$ cat config.mk
export PLATFORM = ihp-sg13g2
export DESIGN_NAME = mem_arbiter_flat
export DESIGN_NICKNAME = d
export VERILOG_FILES = /design/src/rtl/mem_arbiter_pkg.sv /design/src/rtl/mem_arbiter_if.sv /design/src/rtl/mem_arbiter_port.sv /design/src/rtl/mem_arbiter.sv /design/src/flat_wrapper.sv
export SDC_FILE = /design/constraint.sdc
export NUM_CORES = 1
export LEC_CHECK = 0
export BUFFER_PORTS_ARGS = -buffer_cell sg13g2_buf_2
export CAP_MARGIN = 10
export CORE_MARGIN = 20
export CORE_UTILIZATION = 25
export DETAILED_ROUTE_END_ITERATION = 10
export RECOVER_POWER = 50
export SLEW_MARGIN = 30
export SYNTH_ARGS = -nofsm -noshare
export SYNTH_HDL_FRONTEND = slang
export SYNTH_SLANG_ARGS = --single-unit
$ cat constraint.sdc
create_clock -name clk -period 3.8 [get_ports clk]
set_input_delay 0.19 -clock clk [delete_from_list [all_inputs] [get_ports clk]]
set_output_delay 0.19 -clock clk [all_outputs]
set_load 0.05 [all_outputs]
$ cat src/rtl/mem_arbiter_pkg.sv
// mem_arb_pkg: shared types for the two-port memory arbiter.
//   port_state_t : per-port request FSM (IDLE/PEND/BUSY/HOLD)
//   mem_state_t  : memory-side FSM (M_IDLE/M_ACCESS)
//   op_t         : latched operation (OP_READ/OP_WRITE)
//   PORT0/PORT1  : port index constants used for grant bookkeeping
//   rr_pick()    : round-robin choice between the two pending ports
package mem_arb_pkg;

  typedef enum logic [1:0] {
    IDLE = 2'd0,
    PEND = 2'd1,
    BUSY = 2'd2,
    HOLD = 2'd3
  } port_state_t;

  typedef enum logic {
    M_IDLE   = 1'b0,
    M_ACCESS = 1'b1
  } mem_state_t;

  typedef enum logic {
    OP_READ  = 1'b0,
    OP_WRITE = 1'b1
  } op_t;

  localparam logic PORT0 = 1'b0;
  localparam logic PORT1 = 1'b1;

  // On a tie the port that did not win last time gets the grant; a lone
  // pending port always wins regardless of history.
  function automatic logic rr_pick(input logic pend0, input logic pend1,
                                   input logic last_grant);
    logic pick;
    if (pend0 && pend1) begin
      pick = (last_grant == PORT0) ? PORT1 : PORT0;
    end else if (pend1) begin
      pick = PORT1;
    end else begin
      pick = PORT0;
    end
    return pick;
  endfunction

endpackage

$ cat src/rtl/mem_arbiter_if.sv
// mem_arb_if: byte-wide memory handshake bundle, used both between a
// requester and the arbiter and between the arbiter and the memory.
//   addr, data_in, read_en, write_en : master -> slave (request, write data)
//   data_out, ready, err             : slave -> master (read data, completion)
// modport master: the side that issues requests.
// modport slave : the side that services them.
interface mem_arb_if #(
  parameter int ADDR_W = 32,
  parameter int DATA_W = 8
);

  logic [ADDR_W-1:0] addr;
  logic [DATA_W-1:0] data_in;
  logic              read_en;
  logic              write_en;
  logic [DATA_W-1:0] data_out;
  logic              ready;
  logic              err;

  modport master (
    output addr, data_in, read_en, write_en,
    input  data_out, ready, err
  );

  modport slave (
    input  addr, data_in, read_en, write_en,
    output data_out, ready, err
  );

endinterface

$ cat src/rtl/mem_arbiter_port.sv
// mem_arb_port: one requester port of the arbiter.
// Holds a one-entry request latch, the IDLE/PEND/BUSY/HOLD FSM and the
// registered ready / data_out / err outputs seen by the requester.
// Ports:
//   clk, rst    : clock, asynchronous active-high reset
//   req         : requester-facing handshake (slave side)
//   grant       : arbiter picks this port this cycle (only while PEND)
//   done        : the in-flight memory access for this port finishes
//   done_err    : the finishing access was aborted by the watchdog
//   mem_rdata   : memory read data, captured on a successful read
//   pending     : port is waiting for a grant
//   lat_addr/lat_data/lat_op : latched request presented to the arbiter
module mem_arb_port
  import mem_arb_pkg::*;
#(
  parameter int ADDR_W = 32,
  parameter int DATA_W = 8
) (
  input  logic              clk,
  input  logic              rst,
  mem_arb_if.slave          req,
  input  logic              grant,
  input  logic              done,
  input  logic              done_err,
  input  logic [DATA_W-1:0] mem_rdata,
  output logic              pending,
  output logic [ADDR_W-1:0] lat_addr,
  output logic [DATA_W-1:0] lat_data,
  output op_t               lat_op
);

  port_state_t       state;
  port_state_t       next_state;
  logic              capture;
  logic              complete;
  logic              ready_q;
  logic              err_q;
  logic [DATA_W-1:0] data_out_q;

  // Enables only matter in IDLE; PEND/BUSY/HOLD ignore them so a requester
  // still holding its enable after ready never causes a second access.
  assign capture  = (state == IDLE) && (req.read_en || req.write_en);
  assign complete = (state == BUSY) && done;
  assign pending  = (state == PEND);

  always_ff @(posedge clk or posedge rst) begin
    if (rst) begin
      state <= IDLE;
    end else begin
      state <= next_state;
    end
  end

  always_comb begin
    next_state = state;
    case (state)
      IDLE: if (capture)  next_state = PEND;
      PEND: if (grant)    next_state = BUSY;
      BUSY: if (complete) next_state = HOLD;
      HOLD:               next_state = IDLE;
      default:            next_state = IDLE;
    endcase
  end

  // Write wins when both enables are high.
  always_ff @(posedge clk or posedge rst) begin
    if (rst) begin
      lat_addr <= '0;
      lat_data <= '0;
      lat_op   <= OP_READ;
    end else if (capture) begin
      lat_addr <= req.addr;
      lat_data <= req.data_in;
      lat_op   <= req.write_en ? OP_WRITE : OP_READ;
    end
  end

  // ready/err last exactly the HOLD cycle; data_out is only refreshed by a
  // read that really completed, so an aborted access leaves it untouched.
  always_ff @(posedge clk or posedge rst) begin
    if (rst) begin
      ready_q    <= 1'b0;
      err_q      <= 1'b0;
      data_out_q <= '0;
    end else if (complete) begin
      ready_q <= 1'b1;
      err_q   <= done_err;
      if (!done_err && (lat_op == OP_READ)) begin
        data_out_q <= mem_rdata;
      end
    end else if (state == HOLD) begin
      ready_q <= 1'b0;
      err_q   <= 1'b0;
    end
  end

  assign req.ready    = ready_q;
  assign req.err      = err_q;
  assign req.data_out = data_out_q;

endmodule

$ cat src/rtl/mem_arbiter.sv
// mem_arbiter: shares one byte-wide memory between two requesters
// (port 0: cpu core, port 1: loader/debug) with a round-robin grant.
// Ports:
//   clk, rst : clock, asynchronous active-high reset
//   p0, p1   : requester handshakes (slave side of mem_arb_if)
//   mem      : memory handshake (master side of mem_arb_if)
// Optional feature: define MEM_ARB_TIMEOUT_EN to enable a watchdog that
// aborts an access after TIMEOUT_CYCLES cycles without mem.ready and
// completes the port with err=1. Without it, err stays 0 and an access
// waits for mem.ready indefinitely.
module mem_arbiter
  import mem_arb_pkg::*;
#(
  parameter int ADDR_W         = 32,
  parameter int DATA_W         = 8,
  parameter int TIMEOUT_CYCLES = 255
) (
  input  logic      clk,
  input  logic      rst,
  mem_arb_if.slave  p0,
  mem_arb_if.slave  p1,
  mem_arb_if.master mem
);

  mem_state_t        m_state;
  mem_state_t        m_next;
  logic              last_grant;
  logic              grant_valid;
  logic              grant_sel;
  logic              access_end;
  logic              timeout;

  logic              p0_pend;
  logic              p1_pend;
  logic [ADDR_W-1:0] p0_lat_addr;
  logic [ADDR_W-1:0] p1_lat_addr;
  logic [DATA_W-1:0] p0_lat_data;
  logic [DATA_W-1:0] p1_lat_data;
  op_t               p0_lat_op;
  op_t               p1_lat_op;
  op_t               sel_op;

  logic [ADDR_W-1:0] mem_addr_q;
  logic [DATA_W-1:0] mem_wdata_q;
  logic              mem_rd_q;
  logic              mem_wr_q;

  mem_arb_port #(.ADDR_W(ADDR_W), .DATA_W(DATA_W)) u_port0 (
    .clk       (clk),
    .rst       (rst),
    .req       (p0),
    .grant     (grant_valid && (grant_sel == PORT0)),
    .done      (access_end && (last_grant == PORT0)),
    .done_err  (timeout),
    .mem_rdata (mem.data_out),
    .pending   (p0_pend),
    .lat_addr  (p0_lat_addr),
    .lat_data  (p0_lat_data),
    .lat_op    (p0_lat_op)
  );

  mem_arb_port #(.ADDR_W(ADDR_W), .DATA_W(DATA_W)) u_port1 (
    .clk       (clk),
    .rst       (rst),
    .req       (p1),
    .grant     (grant_valid && (grant_sel == PORT1)),
    .done      (access_end && (last_grant == PORT1)),
    .done_err  (timeout),
    .mem_rdata (mem.data_out),
    .pending   (p1_pend),
    .lat_addr  (p1_lat_addr),
    .lat_data  (p1_lat_data),
    .lat_op    (p1_lat_op)
  );

  // Grants are only issued from M_IDLE, which guarantees one idle cycle
  // between consecutive accesses. last_grant doubles as the owner of the
  // access in flight, so it also routes the completion.
  assign grant_valid = (m_state == M_IDLE) && (p0_pend || p1_pend);
  assign grant_sel   = rr_pick(p0_pend, p1_pend, last_grant);
  assign sel_op      = (grant_sel == PORT1) ? p1_lat_op : p0_lat_op;
  assign access_end  = (m_state == M_ACCESS) && (mem.ready || timeout);

`ifdef MEM_ARB_TIMEOUT_EN
  localparam int CNT_W = $clog2(TIMEOUT_CYCLES + 1);

  logic [CNT_W-1:0] wd_cnt;

  // The counter equals the number of M_ACCESS edges already passed, so a
  // hit at TIMEOUT_CYCLES-1 ends the strobe after exactly TIMEOUT_CYCLES
  // cycles. A real mem.ready on the same edge takes precedence.
  assign timeout = (m_state == M_ACCESS) && !mem.ready &&
                   (wd_cnt == CNT_W'(TIMEOUT_CYCLES - 1));

  always_ff @(posedge clk or posedge rst) begin
    if (rst) begin
      wd_cnt <= '0;
    end else if ((m_state == M_ACCESS) && !access_end) begin
      wd_cnt <= wd_cnt + 1'b1;
    end else begin
      wd_cnt <= '0;
    end
  end
`else
  assign timeout = 1'b0;
`endif

  always_ff @(posedge clk or posedge rst) begin
    if (rst) begin
      m_state <= M_IDLE;
    end else begin
      m_state <= m_next;
    end
  end

  // mem.ready seen in M_IDLE has no effect.
  always_comb begin
    m_next = m_state;
    case (m_state)
      M_IDLE:   if (grant_valid) m_next = M_ACCESS;
      M_ACCESS: if (access_end)  m_next = M_IDLE;
      default:                   m_next = M_IDLE;
    endcase
  end

  // Memory outputs are registered so the strobes rise on the grant edge and
  // fall on the completion edge; the bus returns to all-zero when idle.
  always_ff @(posedge clk or posedge rst) begin
    if (rst) begin
      mem_addr_q  <= '0;
      mem_wdata_q <= '0;
      mem_rd_q    <= 1'b0;
      mem_wr_q    <= 1'b0;
      last_grant  <= PORT1;
    end else if (grant_valid) begin
      last_grant  <= grant_sel;
      mem_addr_q  <= (grant_sel == PORT1) ? p1_lat_addr : p0_lat_addr;
      mem_wdata_q <= (grant_sel == PORT1) ? p1_lat_data : p0_lat_data;
      mem_rd_q    <= (sel_op == OP_READ);
      mem_wr_q    <= (sel_op == OP_WRITE);
    end else if (access_end) begin
      mem_addr_q  <= '0;
      mem_wdata_q <= '0;
      mem_rd_q    <= 1'b0;
      mem_wr_q    <= 1'b0;
    end
  end

  assign mem.addr     = mem_addr_q;
  assign mem.data_in  = mem_wdata_q;
  assign mem.read_en  = mem_rd_q;
  assign mem.write_en = mem_wr_q;

endmodule

$ cat src/flat_wrapper.sv
// flat-port wrapper written by rule: the top's interface ports become plain ports
module mem_arbiter_flat import mem_arb_pkg::*;
#(
  parameter int ADDR_W         = 32,
  parameter int DATA_W         = 8,
  parameter int TIMEOUT_CYCLES = 255
)
  (clk, rst, p0_addr, p0_data_in, p0_read_en, p0_write_en, p0_data_out, p0_ready, p0_err, p1_addr, p1_data_in, p1_read_en, p1_write_en, p1_data_out, p1_ready, p1_err, mem_addr, mem_data_in, mem_read_en, mem_write_en, mem_data_out, mem_ready, mem_err);
  mem_arb_if #(.ADDR_W(ADDR_W), .DATA_W(DATA_W)) p0_i ();
  mem_arb_if #(.ADDR_W(ADDR_W), .DATA_W(DATA_W)) p1_i ();
  mem_arb_if #(.ADDR_W(ADDR_W), .DATA_W(DATA_W)) mem_i ();
  input  logic clk;
  input  logic rst;
  input wire logic [$bits(p0_i.addr)-1:0] p0_addr;
  input wire logic [$bits(p0_i.data_in)-1:0] p0_data_in;
  input wire logic [$bits(p0_i.read_en)-1:0] p0_read_en;
  input wire logic [$bits(p0_i.write_en)-1:0] p0_write_en;
  output wire logic [$bits(p0_i.data_out)-1:0] p0_data_out;
  output wire logic [$bits(p0_i.ready)-1:0] p0_ready;
  output wire logic [$bits(p0_i.err)-1:0] p0_err;
  input wire logic [$bits(p1_i.addr)-1:0] p1_addr;
  input wire logic [$bits(p1_i.data_in)-1:0] p1_data_in;
  input wire logic [$bits(p1_i.read_en)-1:0] p1_read_en;
  input wire logic [$bits(p1_i.write_en)-1:0] p1_write_en;
  output wire logic [$bits(p1_i.data_out)-1:0] p1_data_out;
  output wire logic [$bits(p1_i.ready)-1:0] p1_ready;
  output wire logic [$bits(p1_i.err)-1:0] p1_err;
  output wire logic [$bits(mem_i.addr)-1:0] mem_addr;
  output wire logic [$bits(mem_i.data_in)-1:0] mem_data_in;
  output wire logic [$bits(mem_i.read_en)-1:0] mem_read_en;
  output wire logic [$bits(mem_i.write_en)-1:0] mem_write_en;
  input wire logic [$bits(mem_i.data_out)-1:0] mem_data_out;
  input wire logic [$bits(mem_i.ready)-1:0] mem_ready;
  input wire logic [$bits(mem_i.err)-1:0] mem_err;
  assign p0_i.addr = p0_addr;
  assign p0_i.data_in = p0_data_in;
  assign p0_i.read_en = p0_read_en;
  assign p0_i.write_en = p0_write_en;
  assign p0_data_out = p0_i.data_out;
  assign p0_ready = p0_i.ready;
  assign p0_err = p0_i.err;
  assign p1_i.addr = p1_addr;
  assign p1_i.data_in = p1_data_in;
  assign p1_i.read_en = p1_read_en;
  assign p1_i.write_en = p1_write_en;
  assign p1_data_out = p1_i.data_out;
  assign p1_ready = p1_i.ready;
  assign p1_err = p1_i.err;
  assign mem_addr = mem_i.addr;
  assign mem_data_in = mem_i.data_in;
  assign mem_read_en = mem_i.read_en;
  assign mem_write_en = mem_i.write_en;
  assign mem_i.data_out = mem_data_out;
  assign mem_i.ready = mem_ready;
  assign mem_i.err = mem_err;
  mem_arbiter #(.ADDR_W(ADDR_W), .DATA_W(DATA_W), .TIMEOUT_CYCLES(TIMEOUT_CYCLES)) u_core (.clk(clk), .rst(rst), .p0(p0_i), .p1(p1_i), .mem(mem_i));
endmodule
After elaboration in Yosys (flattened, before gate mapping)
Index checks and enable logic that the tools add are counted.
{ "word_totals": {"reg_bits": 150, "latch_bits": 0, "mem_bits_rw": 0, "rom_bits": 0, "in_bits": 96, "output_inout_bits": 62, "elab_cells": 93, "mem_count": 0} }
{ "classes": {"addsub": 0, "n_mul": 0, "div_mod_pow": 0, "magnitude_cmp": 0, "eq_ne": 12, "shift": 0, "n_mux": 32, "n_bitwise": 6, "n_reduce_logical": 23} }
{ "ops": {"columns": ["op", "count"], "rows": [
  ["32-bit two-way mux", 3],
  ["8-bit two-way mux", 3],
  ["1-bit two-way mux", 17],
  ["2-bit one-hot mux with 4 select lines", 2],
  ["2-bit two-way mux", 6],
  ["2-bit inequality test (second input constant)", 6],
  ["1-bit logical AND", 11],
  ["2-bit equality test (second input constant)", 4],
  ["1-bit NOT", 6],
  ["3-bit AND reduction", 2],
  ["2-bit nonzero test", 3],
  ["2-bit by 1-bit equality test with 1-bit output (second input constant)", 2],
  ["2-bit logical NOT", 2],
  ["2-bit AND reduction", 2],
  ["1-bit logical OR", 3],
  ["1-bit one-hot mux with 2 select lines", 1]
]} }

Longest topological paths before layout
Gate-level depths: netlist (run 1).
{ "logic_depth": {"word_depth": 7, "ltp_mapped": 7, "ltp_nobuf": 4} }

Hierarchy
A second synthesis (run 1) with hierarchy kept.
{ "unflattened": {"hier_cells": 535, "hier_area_um2": 12137.6} }
{ "by_module_without_submodules": {"columns": ["mod", "n_inst", "cells_each", "area_per_inst_um2", "seq_area_each_um2"], "rows": [
  ["mem_arb_port", 2, 128, 3884.6, 2596.4],
  ["mem_arbiter", 1, 279, 4368.4, 2155.5]
]} }

Worst setup path before layout (run 1)
Ideal clock, no wire load.
{ "synth_timing": {"path_type": "register to register", "start": "reg u_core.u_port1.state[0]", "end": "reg u_core.u_port1.lat_addr[10]", "setup_time_ns": 0.122, "arrival_ns": 0.839, "t_required_ns": 3.678, "path_slack_ns": 2.839, "stages_incl_launch_ff": 7, "n_path_buf": 3, "period_less_slack_ns": 0.961, "cell_sequence": "dfrbpq_1 > buf_16 > nor2_1 > nor2b_1 > buf_4 > buf_8 > mux2_1"} }
{ "synth_between": {"elab_chain_len": 2} }
{ "synth_lines": {"columns": ["element", "line_no", "text"], "rows": [
  ["from (decl)", "mem_arbiter_port.sv:32", "port_state_t state;"],
  ["from (signal assigned)", "mem_arbiter_port.sv:50", "state <= next_state;"],
  ["2-bit logical NOT", "mem_arbiter_port.sv:42", "assign capture = (state == IDLE) && (req.read_en || req.write_en);"],
  ["1-bit logical AND", "mem_arbiter_port.sv:42", null],
  ["to (signal assigned)", "mem_arbiter_port.sv:72", "lat_addr <= req.addr;"],
  ["to (decl)", "mem_arbiter_port.sv:27", "output logic [ADDR_W-1:0] lat_addr,"]
]} }
Every way passes these cells.
A chain may end at the register's enable or synchronous reset.

Final worst setup path (run 1)
{ "layout_timing": {"start": "reg u_core.u_port0.state[1]", "end": "reg u_core.u_port0.lat_data[5]"} }
{ "layout_between": {"elab_chain_len": 2} }
{ "layout_lines": {"columns": ["element", "line_no", "text"], "rows": [
  ["from (decl)", "mem_arbiter_port.sv:32", null],
  ["from (signal assigned)", "mem_arbiter_port.sv:50", null],
  ["2-bit logical NOT", "mem_arbiter_port.sv:42", null],
  ["1-bit logical AND", "mem_arbiter_port.sv:42", null],
  ["to (signal assigned)", "mem_arbiter_port.sv:73", "lat_data <= req.data_in;"],
  ["to (decl)", "mem_arbiter_port.sv:28", "output logic [DATA_W-1:0] lat_data,"]
]} }
Every way passes these cells.

==> results of run 1 <==
final timing paths:
check                                               to  slack [ns]  cells past startpoint
setup reg to reg            u_core.u_port0.lat_data[5]        1.94                      5
max in group asynchronous          u_core.mem.addr[26]        2.60                      6
setup / recovery            u_core.u_port0.lat_data[5]        1.94                      5
hold / removal             u_core.u_port0.lat_addr[29]        0.02                      2
min in group asynchronous        u_core.u_port1.lat_op        0.14                      2
hold reg to reg               u_core.u_port0.req.ready        0.29                      2
power breakdown:
part,internal (mW),switching (mW)
Sequential,3.12,0.251
Clock,1.26,0.553
Combinational,0.748,1.04
Total,5.13,1.85
metal layers:
layer	wire (um)	GRT usage, %
Metal5	0	0
Metal4	520	0
Metal3	11000	7.99
Metal2	13900	13.2
cells by family (layout without fill, tap and decap cells):
group / Yosys count / in the layout / synth area share, %
AND/OR/NAND/NOR: 154 / 154 / 11.5
AO/OA/AOI/OAI: 53 / 53 / 4.35
other: 1 / 2 / 0.0624
buffers and inverters: 50 / 357 / 6.78
flip-flops: 148 / 148 / 62.3
multiplexers: 96 / 96 / 15.0
registers in the layout (all words and copies together), names as in the netlist, 8 cells and up:
register                     flops
u_core.u_port1.req.data_out      8
u_core.u_port0.req.data_out      8
u_core.u_port1.lat_addr         32
u_core.mem.data_in               8
u_core.u_port0.lat_addr         32
u_core.u_port1.lat_data          8
u_core.u_port0.lat_data          8
u_core.mem.addr                 32
cell type report:
cell class | count | share of cell area [%]
inverter | 9 | 0.318
sequential | 148 | 47.1
tie | 2 | 0.0943
timing repair buffer | 287 | 18.9
clock buffer | 49 | 9.78
multi-input combinational | 303 | 23.3
clock inverter | 12 | 0.425
stage by stage:
stage | hold slack (ns) | power [mW] | cells | setup WS, ns
2_1_floorplan | 0.278 | 4.89 | 503 | 0.879
3_3_place_gp | 0.283 | 5.17 | 678 | 1.90
3_5_place_dp | 0.287 | 5.20 | 678 | 1.81
4_1_cts | 0.000373 | 7.08 | 797 | 1.80
5_1_grt | 0.000201 | 7.31 | 810 | 1.71
6_report | 0.0192 | 6.97 | 810 | 1.94
worst max-delay path: cells and delay by family (launching register included):
family,cells,cell delay (ns)
multiplexers,1,0.22
buffers and inverters,2,0.66
AND/OR/NAND/NOR,2,0.65
flip-flops,1,0.22
cell usage in the layout, fill, tap and decap left out, types with 4 or more instances in the layout:
cell,n
sg13g2_o21ai_1,44
sg13g2_dfrbpq_1,148
sg13g2_buf_8,33
sg13g2_mux2_1,96
sg13g2_nand2_1,46
sg13g2_dlygate4sd3_1,71
sg13g2_buf_2,103
sg13g2_nor2_1,6
sg13g2_inv_1,21
sg13g2_a22oi_1,4
sg13g2_nand3_1,80
sg13g2_buf_1,113
sg13g2_buf_16,16
sg13g2_nand2b_1,4
==> out/summary.md, run 1 <==
The most used flip-flop cell after synthesis is sg13g2_dfrbpq_1. For the number of nets in the finished design, the log shows 896. For the number of detailed-routing iterations run before antenna repair, the log shows 4.

sg13g2_dfrbpq_1 is the most common cell in the netlist. The tool flagged a number of max-cap violations equal to 0. The flow ran to the end, but the final reports show violations. STA classifies the critical path endpoint as a register. The count of boundary I/O pins is 158. TritonCTS built the clock tree.

The tools report the HPWL reported at the end of detailed placement as 19100 um. Setup repair after global routing left no endpoint under its margin. Counting instances in the post-synthesis netlist gives the leading cell types as sg13g2_dfrbpq_1 (148), sg13g2_mux2_1 (96), sg13g2_nand3_1 (80).

The mean cell area of the mapped netlist came out at 23.2 um^2. At the end of routability-driven placement, the weighted congestion stood at 0.537. The die width came out at 256 um. For the maximum operating frequency, the log shows 539 MHz.

Distinct cell type count of the synthesized netlist: 31. The run gives 4583 as the total via count after detailed routing. The tools report the number of max-fanout violations in the final report as 1. Once the clock tree was built, the setup fixing pass inserted 0 buffers. The tools report the worst-case headroom to the max-slew limit as 54.5%. The first global-routing pass estimated 37500 um of wire. Setup violations remaining at the end of the flow were counted as 0.

The logs give 3 for the buffer levels on the longest clock path and 502 for the number of instances in the synthesized netlist. The number of clock sinks seen by CTS is 148. TritonCTS created 49 clock buffers. The run gives 0 as the total of cells resized after clock tree synthesis. The final reports fail on fanout limit. The count of pins over their slew limit is 0, and the yosys synthesis warning count is 1. In this run the power density over the cells is 453 nW/um^2.

The repair_antennas step left the layout with diodes totalling 0. Once the floorplan was initialized, standard cells occupied 25.5% of the core. Entering global routing, the biggest net connects 17 pins. The finished cells cover 15400 um^2.

For the total area of multi-input combinational cells, the log shows 3590 um^2. The library cell appearing most often on the critical path is sg13g2_buf_1. Traced cell by cell, the critical path runs through nor2_1 > nor2b_1 > buf_1 > buf_1 > mux2_1. The CTS H-tree depth came out at 5. The average vias per placed instance was 5.66. The final critical path takes up 48.8% of the cycle. The final layout contains routed wiring with a total length of 25400 um.

Of the cells placed in the final design, the portion with a size suffix greater than 1 is 19.4%. The startpoint class of the critical path was a register. The startpoint identified for the worst hold timing path is p0_addr[29]. The logs give 0 for the well-tap cell count and 114 for the DRC marker count from the first detailed-route iteration.

Along the worst path, the maximum fanout reaches 8. For the pin with the worst max-slew slack, the measured transition is 1.14 ns. The run gives 2863 as the filler cell count in the final layout. Cells fill 33.7% of the core in the end.

The cell sitting at the root of the clock tree is a sg13g2_buf_8. The die covers 65400 um^2. Dividing the detail-routed wire length by the instance count gives 31.4 um.

The startpoint identified for the worst register-to-register timing path is u_core.u_port0.state[1]. The run gives 0.37 ns as the clock latency on the worst-skew pair. On the critical path, the stage with the largest delay is an instance of sg13g2_nor2b_1. Once placement finished, the instance area stood at 12800 um^2.

After synthesis the cells add up to 11600 um^2. The time the final worst path needs with I/O delays and setup is 1.86 ns, and the final total negative setup slack is 0 ns. In the routed design, unresolved DRC markers number 0. The via count of the first global-routing pass was 4970.

Number of hold buffers added after cts: 58. Yosys attributes the largest share of cell area to sg13g2_dfrbpq_1 (62%), sg13g2_mux2_1 (15%), sg13g2_nand3_1 (6.2%). Worst setup path startpoint: u_core.u_port0.state[1]. The clock-pin slew reported for the worst setup and hold paths after clock tree synthesis is 0.03 ns.

The tools report the sequential fraction of the synthesis area as 62.3%. In this run the worst hold path is classified as in -> reg. After global routing the overflow that remains totals 0. Relative to the synthesized area, the layout overhead comes to 32.2%.

The critical path is of the reg -> reg type. The run gives 4.05 ns as the data required time at the worst endpoint. Across the whole layout, storage elements account for 7250 um^2. The count of nets left with antenna violations after detail routing is 0, and the flop and latch count out of synthesis is 148.

The total global routing track utilization is 5.15%, and the placeable core region is 45600 um^2. After floorplanning, the core was divided into 56 placement rows. The top cell type's share of synthesized area is 62.3%, and the number of antenna violations at the first check in global routing is 0. The run gives 3.46 mV as the maximum vdd drop. For this design the static power due to leakage is 2020 nW.

STA puts the critical path data arrival time at 2.10 ns. The floorplan step set the die height to 256 um. Summed over all instances, the cell type with the most area after synthesis is sg13g2_dfrbpq_1. The largest incremental delay on the critical path was 0.52 ns; the final clock skew was 0.0101 ns. The number of hold-slack violations in the final timing report is 0, and the count of buffers from port buffering is 154.
Note: power is estimated with default switching activity, not from simulation.
==> inputs of run 2 (changes only) <==
clock period = 1.5 ns   (was 3.8 ns; I/O delays follow)
==> out/summary.md, run 2 (synthesis results as in run 1) <==
The run finished, with violations left. The checks that failed: fanout limit. The logs give 4817 (+5.1%) for the total via count after detailed routing and 1980 nW (-1.6%) for the leakage power total.

The number of rows created at floorplan is 56 (unchanged). Clock latency on the worst-skew pair: 0.37 ns (about the same). The placeable core region is 45600 um^2 (unchanged).

The tools report the total wirelength of the detailed-routed design as 27400 um (+7.6%). The number of clock sinks seen by CTS was 148 (unchanged); the die outline area was 65400 um^2 (unchanged). The time the final worst path needs with I/O delays and setup is 1.25 ns (-0.605 ns), and the fraction of layout cells with a size suffix above 1 is 22.4% (+3.0 points). Count of boundary I/O pins: 158 (unchanged). Number of detailed-routing iterations run before antenna repair: 4 (unchanged).

The slack of the worst reg-to-reg path was 0.25 ns (-1.70 ns); the via count of the first global-routing pass was 5332 (+7.3%). The height of the die works out to 256 um (unchanged). The number of antenna violations at the first check in global routing was 0 (unchanged). The HPWL reported at the end of detailed placement was 20300 um (+6.0%); the routability-driven placement congestion ratio was 0.531 (-1.1%). The antenna diode instance count is 0 (unchanged). Relative to the synthesized area, the layout overhead comes to 37.7%. For the number of nets in the finished design, the log shows 944 (+5.4%).

The tools report the critical register-to-register path startpoint as u_core.u_port1.state[1]. Average vias per placed instance: 5.61 (-0.77%). The non-filler instance count after layout is 858 (+5.9%). Worst hold path stage count: 5 (+3). In the layout the commonest cells are sg13g2_dfrbpq_1 (148), sg13g2_buf_2 (135), sg13g2_buf_1 (104), sg13g2_mux2_1 (96), sg13g2_dlygate4sd3_1 (93). The clock-pin slew reported for the worst setup and hold paths after clock tree synthesis was 0.03 ns (about the same); the data required time at the worst endpoint was 1.75 ns (-2.30 ns).

STA classifies the critical path endpoint as a register. The path class of the tightest hold or removal check is in -> reg. The tools report the number of buffers created by CTS as 49 (unchanged). The routed length per placed instance is 31.9 um (+1.6%). The critical setup path kind was reg -> reg.

The run gives 0 ns (unchanged) as the final total negative setup slack. The tools report the total global routing track utilization as 5.51% (+0.36 points). The number of placed instances, taps included was 704 (+3.8%); the post-route fraction of the period consumed by the critical path was 83.4% (+35 points). The die width was 256 um (unchanged); the wire length of the first global-routing pass was 40100 um (+6.7%). The power density over cell area works out to 1120 nW/um^2 (+150%). The CTS H-tree depth came out at 5 (unchanged). The count of buffers from port buffering works out to 154 (unchanged). The count of max-cap constraint violations is 0 (unchanged), and the routed wire length on Metal4 is 150 um (-71%). The maximum operating frequency was 799 MHz (+48%); the final clock skew was 0.0176 ns (+0.00752 ns).

The sum of overflow across all layers after global routing was 0 (unchanged). The logs give 0 (unchanged) for the number of hold-slack violations in the final timing report and 1.50 ns (-0.60 ns) for the data arrival time of the worst path. In this run the critical register-to-register path is captured at u_core.u_port1.lat_addr[0]. The tools report the maximum vdd drop as 20.4 mV (+490%). Clock tree synthesis selected as its root buffer the cell sg13g2_buf_8. The startpoint class of the critical path was a register.

The starting density of the core is 25.5% (unchanged). The number of max-fanout violations in the final report is 1 (unchanged), and the highest net fanout along the worst path is 8 (unchanged). The slew at the pin closest to its max-slew limit was 0.300 ns (-0.842 ns). For hold timing, the worst endpoint is u_core.u_port0.lat_addr[12]. Setup repair after global routing left no endpoint under its margin.

TritonCTS built the clock tree. The count of cells along the worst register-to-register path was 5 (unchanged). The DRC marker count from the first detailed-route iteration is 180 (+58%). The count of pins over their slew limit was 0 (unchanged); the well-tap cell count was 0 (unchanged). The largest net degree at the start of global routing is 17 (unchanged). Leaving out fill and tap cells, the most frequent cell in the layout is sg13g2_dfrbpq_1. The routed wire length on Metal3 is 11800 um (+7.6%), and the count of unresolved DRC violations after routing is 0 (unchanged). The launch point of the worst hold path was p0_read_en. The count of endpoints failing setup in the final report is 0 (unchanged), and the setup slack of the critical path after layout is 0.249 ns (-1.70 ns). The run gives 3 (unchanged) as the buffer levels on the longest clock path. The logs give 0 (unchanged) for the count of nets left with antenna violations after detail routing and 0.233 ns (-1.58 ns) for the minimum setup slack after placement. The length of routed wiring on Metal2 was 15400 um (+10%). For the worst-case headroom to the max-slew limit, the log shows 88.1% (+34 points).
run 2: changes by cell type in the layout (fill, tap and decap cells not counted):
cell | before | now
sg13g2_buf_2 | 103 | 135
sg13g2_dlygate4sd3_1 | 71 | 93
sg13g2_buf_1 | 113 | 104
sg13g2_buf_4 | 0 | 2
sg13g2_buf_8 | 33 | 34
run 2: critical path, stage by stage (launching register included):
cell	delay, ns
sg13g2_dfrbpq_1	0.23
sg13g2_nor2_1	0.13
sg13g2_nor2b_1	0.15
sg13g2_buf_2	0.16
sg13g2_buf_1	0.24
sg13g2_mux2_1	0.22
run 2: stage by stage:
step                      power, mW  hold WS, ns  util, %  instance area [um^2]
after floorplan                12.3        0.163        -                 11600
after global placement         13.3        0.265     28.5                 13000
after detailed placement       13.4        0.265     28.5                 13000
after CTS                      18.2        0.123     35.3                 16100
after global routing           18.9        0.126     35.1                 16000
final                          18.0        0.159     35.1                 16000
run 2: cell type report:
class	instances	area [um^2]
Clock buffer	49	1500
Clock inverter	12	65.3
Fill cell	2840	29600
Inverter	9	49.0
Multi-Input combinational cell	303	3590
Sequential cell	148	7250
Tie cell	2	14.5
Timing Repair Buffer	335	3550
run 2: where the power goes:
group	switching, mW	internal (mW)
combinational	2.72	2.12
sequential	0.657	7.91
clock	1.42	3.18
run 2: what timing repair did:
item	CTS	global route
hold buffers	93	0
endpoints found under the setup margin	0	0
hold endpoints to repair	101	0
setup buffers	0	0
resized for setup	0	0
run 2: per-layer routing:
metal | part of all wire (%) | vias to the layer above | GRT usage [%]
Metal1 | - | 2585 | -
Metal2 | 56 | 2206 | 13.9
Metal4 | 0.55 | 0 | 0.0133
Metal5 | 0 | - | 0
Metal3 | 43 | 26 | 8.66
run 2: worst max-delay path by stage:
stage	from	to	cells after the start
6_report	u_core.u_port1.state[1]	u_core.u_port1.lat_addr[0]	5
5_1_grt	u_core.m_state	u_core.mem.addr[22]	6
4_1_cts	u_core.m_state	u_core.mem.addr[22]	6
2_1_floorplan	u_core.u_port1.state[0]	u_core.u_port1.lat_addr[10]	6
3_5_place_dp	u_core.m_state	u_core.mem.addr[13]	6
3_3_place_gp	u_core.m_state	u_core.mem.addr[22]	6
==> inputs of run 3 (changes only) <==
clock period = 1.17 ns   (was 1.5 ns; I/O delays follow)
==> out/summary.md, run 3 (synthesis results as in run 1) <==
The run finished, with violations left. The checks that failed: fanout limit. The tools report the count of endpoints failing setup in the final report as 0 (unchanged). For the part of the total power dissipated in combinational logic, the log shows 28.1% (+1.2 points).

The antenna diode instance count is 0 (unchanged). The number of buffers created by CTS was 49 (unchanged); the count of pins over their slew limit was 0 (unchanged). The logs give 0.1 ns (-0.15 ns) for the slack of the worst reg-to-reg path and 39100 um (-2.4%) for the wire length of the first global-routing pass. For the largest net degree at the start of global routing, the log shows 17 (unchanged). The count of boundary I/O pins was 158 (unchanged). The largest incremental delay on the critical path works out to 0.22 ns (-0.02 ns).

The routed wire length on Metal3 was 11600 um (-1.4%). The tightest min-delay check is of the in -> reg type. The highest net fanout along the worst path was 8 (unchanged).

The run gives 25.5% (unchanged) as the starting density of the core. For the overall power, the log shows 23.4 mW (+30%). The filler cell count in the final layout was 2844 (+0.14%); the count of unresolved DRC violations after routing was 0 (unchanged). Leaving out fill and tap cells, the most frequent cells in the layout are sg13g2_dfrbpq_1 (148), sg13g2_buf_2 (116), sg13g2_buf_1 (108), sg13g2_mux2_1 (96), sg13g2_dlygate4sd3_1 (94). The maximum vdd drop is 15.2 mV (-25%), and the time the final worst path needs with I/O delays and setup is 1.07 ns (-0.179 ns). The data required time at the worst endpoint was 1.42 ns (-0.33 ns); the HPWL reported at the end of detailed placement was 20100 um (-0.89%). The post-placement cell area came out at 13300 um^2 (+2.0%).

The clock share of power was 25.2% (-0.4 points); the routability-driven placement congestion ratio was 0.529 (-0.34%). The layout-stage area growth over the synthesis result is 39.7%. The worst setup path is captured at a register. The routed length per placed instance was 30.7 um (-3.7%); the total wirelength of the detailed-routed design was 26500 um (-3.3%). TritonCTS built the clock tree.

Total via count after detailed routing: 4698 (-2.5%). The number of antenna violations at the first check in global routing is 0 (unchanged), and the final clock skew is 0.00615 ns (-0.0114 ns). Total global routing track utilization: 5.39% (-0.12 points).

The DRC marker count from the first detailed-route iteration is 162 (-10%). The via count of the first global-routing pass is 5297 (-0.66%). STA classifies the critical path startpoint as a register. Most common library cell in the layout ignoring fill and taps: sg13g2_dfrbpq_1.

The number of max-fanout violations in the final report was 1 (unchanged); the clock-pin slew reported for the worst setup and hold paths after clock tree synthesis was 0.03 ns (about the same). The tools report the cell-internal power as 17.2 mW (+30%). The fraction of layout cells with a size suffix above 1 is 22.6% (+0.24 points). The tools report the end-of-flow core utilization as 35.6% (+0.51 points). For the number of rows created at floorplan, the log shows 56 (unchanged). The proportion of power drawn by flip-flops and latches came out at 46.8% (-0.7 points).

The number of detailed-routing iterations run before antenna repair was 4 (unchanged); the die width was 256 um (unchanged). The tools report the number of nets in the finished design as 948 (+0.42%). In this run the clock root is driven by a sg13g2_buf_8. For the placeable core region, the log shows 45600 um^2 (unchanged).

Setup repair after global routing left no endpoint under its margin. Count of nets left with antenna violations after detail routing: 0 (unchanged). The clock latency on the worst-skew pair came out at 0.37 ns (about the same). The final instance area is 16300 um^2 (+1.5%).

The count of buffers from port buffering works out to 154 (unchanged). Walking the worst path, the cells encountered are nor2b_2 > and3_2 > buf_8 > buf_2 > nand2_1 > nand3_1. The worst setup path is of the reg -> reg kind.

Average vias per placed instance: 5.45 (-2.9%). The sum of overflow across all layers after global routing was 0 (unchanged). The post-route fraction of the period consumed by the critical path was 91.7% (+8.2 points); the number of hold-slack violations in the final timing report was 0 (unchanged). The CTS H-tree depth was 5 (unchanged); the length of routed wiring on Metal2 was 14600 um (-5.2%). The logs give 0 (unchanged) for the count of max-cap constraint violations and 0 (unchanged) for the well-tap cell count.

The height of the die is 256 um (unchanged), and the setup fix buffers added after clock tree synthesis is 0 (unchanged). The tools report the maximum operating frequency as 933 MHz (+17%). Buffer levels on the longest clock path: 3 (unchanged). The switching power total was 6.16 mW (+28%); the worst-case headroom to the max-slew limit was 88.3% (+0.29 points). The setup slack of the critical path after layout was 0.0977 ns (-0.151 ns); the number of clock sinks seen by CTS was 148 (unchanged).

The die outline area is 65400 um^2 (unchanged). The leakage power total came out at 1980 nW (-0.39%). The minimum setup slack after placement was 0.0427 ns (-0.191 ns); the slew at the pin closest to its max-slew limit was 0.292 ns (-0.00736 ns). The final total negative setup slack is 0 ns (unchanged), and the switching portion of total power is 26.3% (-0.32 points). The data arrival time of the worst path is 1.32 ns (-0.18 ns). For the routed wire length on Metal4, the log shows 214 um (+43%). The power density over cell area was 1440 nW/um^2 (+28%).

Highest-delay cell along the critical path: sg13g2_dfrbpq_1.
[run 3: cell types whose count changed in the layout (fill, tap and decap cells not counted), sizes merged]
| cell | before | now |
|---|---|---|
| dlygate4sd3 | 93 | 94 |
| buf | 291 | 294 |
[run 3: final cells by class]
class	instances	area, um^2	area share (%)
Sequential cell	148	7250	44.6
Timing Repair Buffer	339	3770	23.2
Multi-Input combinational cell	303	3610	22.2
Clock buffer	49	1500	9.25
Clock inverter	12	65.3	0.402
Inverter	9	49.0	0.301
Tie cell	2	14.5	0.0893
[run 3: per-stage QoR]
step	hold slack (ns)	std cells
4_1_cts	0.104	862
2_1_floorplan	0.147	503
3_3_place_gp	0.248	707
5_1_grt	0.133	862
6_report	0.131	862
3_5_place_dp	0.248	707
[run 3: power groups by stage]
stage	Clock (mW)	Sequential (mW)	Combinational, mW
after floorplan	0	12.0	3.84
after global placement	0	11.0	6.46
after detailed placement	0	11.0	6.52
after CTS	5.99	11.0	6.79
after global routing	6.24	11.1	7.11
final	5.89	10.9	6.56
[run 3: critical path: cells and delay by family (launching register included)]
kind          cells  cell delay [ns]
buf+inv           2             0.23
flops             1             0.22
simple gates      4             0.50
[run 3: routing by layer]
layer   vias to the layer above  GRT usage [%]  share of wire, %
Metal5                        -              0                 0
Metal4                        0         0.0601              0.81
Metal3                       19           8.50                44
Metal2                     2091           13.5                55
Metal1                     2588              -                 -
[run 3: what timing repair did]
action	in CTS	in global routing
hold endpoints to repair	102	0
endpoints found under the setup margin	0	36
hold buffers	94	0
gates resized for setup	0	7
[run 3: worst paths after layout]
kind                                                from                           to  cells after the start
min in group asynchronous                            rst   u_core.u_port0.lat_data[4]                      3
worst min register to register  u_core.u_port1.req.ready     u_core.u_port1.req.ready                      2
max in group asynchronous                            rst  u_core.u_port0.lat_addr[11]                      6
worst max register to register   u_core.u_port0.state[0]        u_core.mem.data_in[7]                      6
worst min-delay path                          p1_read_en  u_core.u_port1.lat_addr[15]                      5
worst max-delay path             u_core.u_port0.state[0]        u_core.mem.data_in[7]                      6
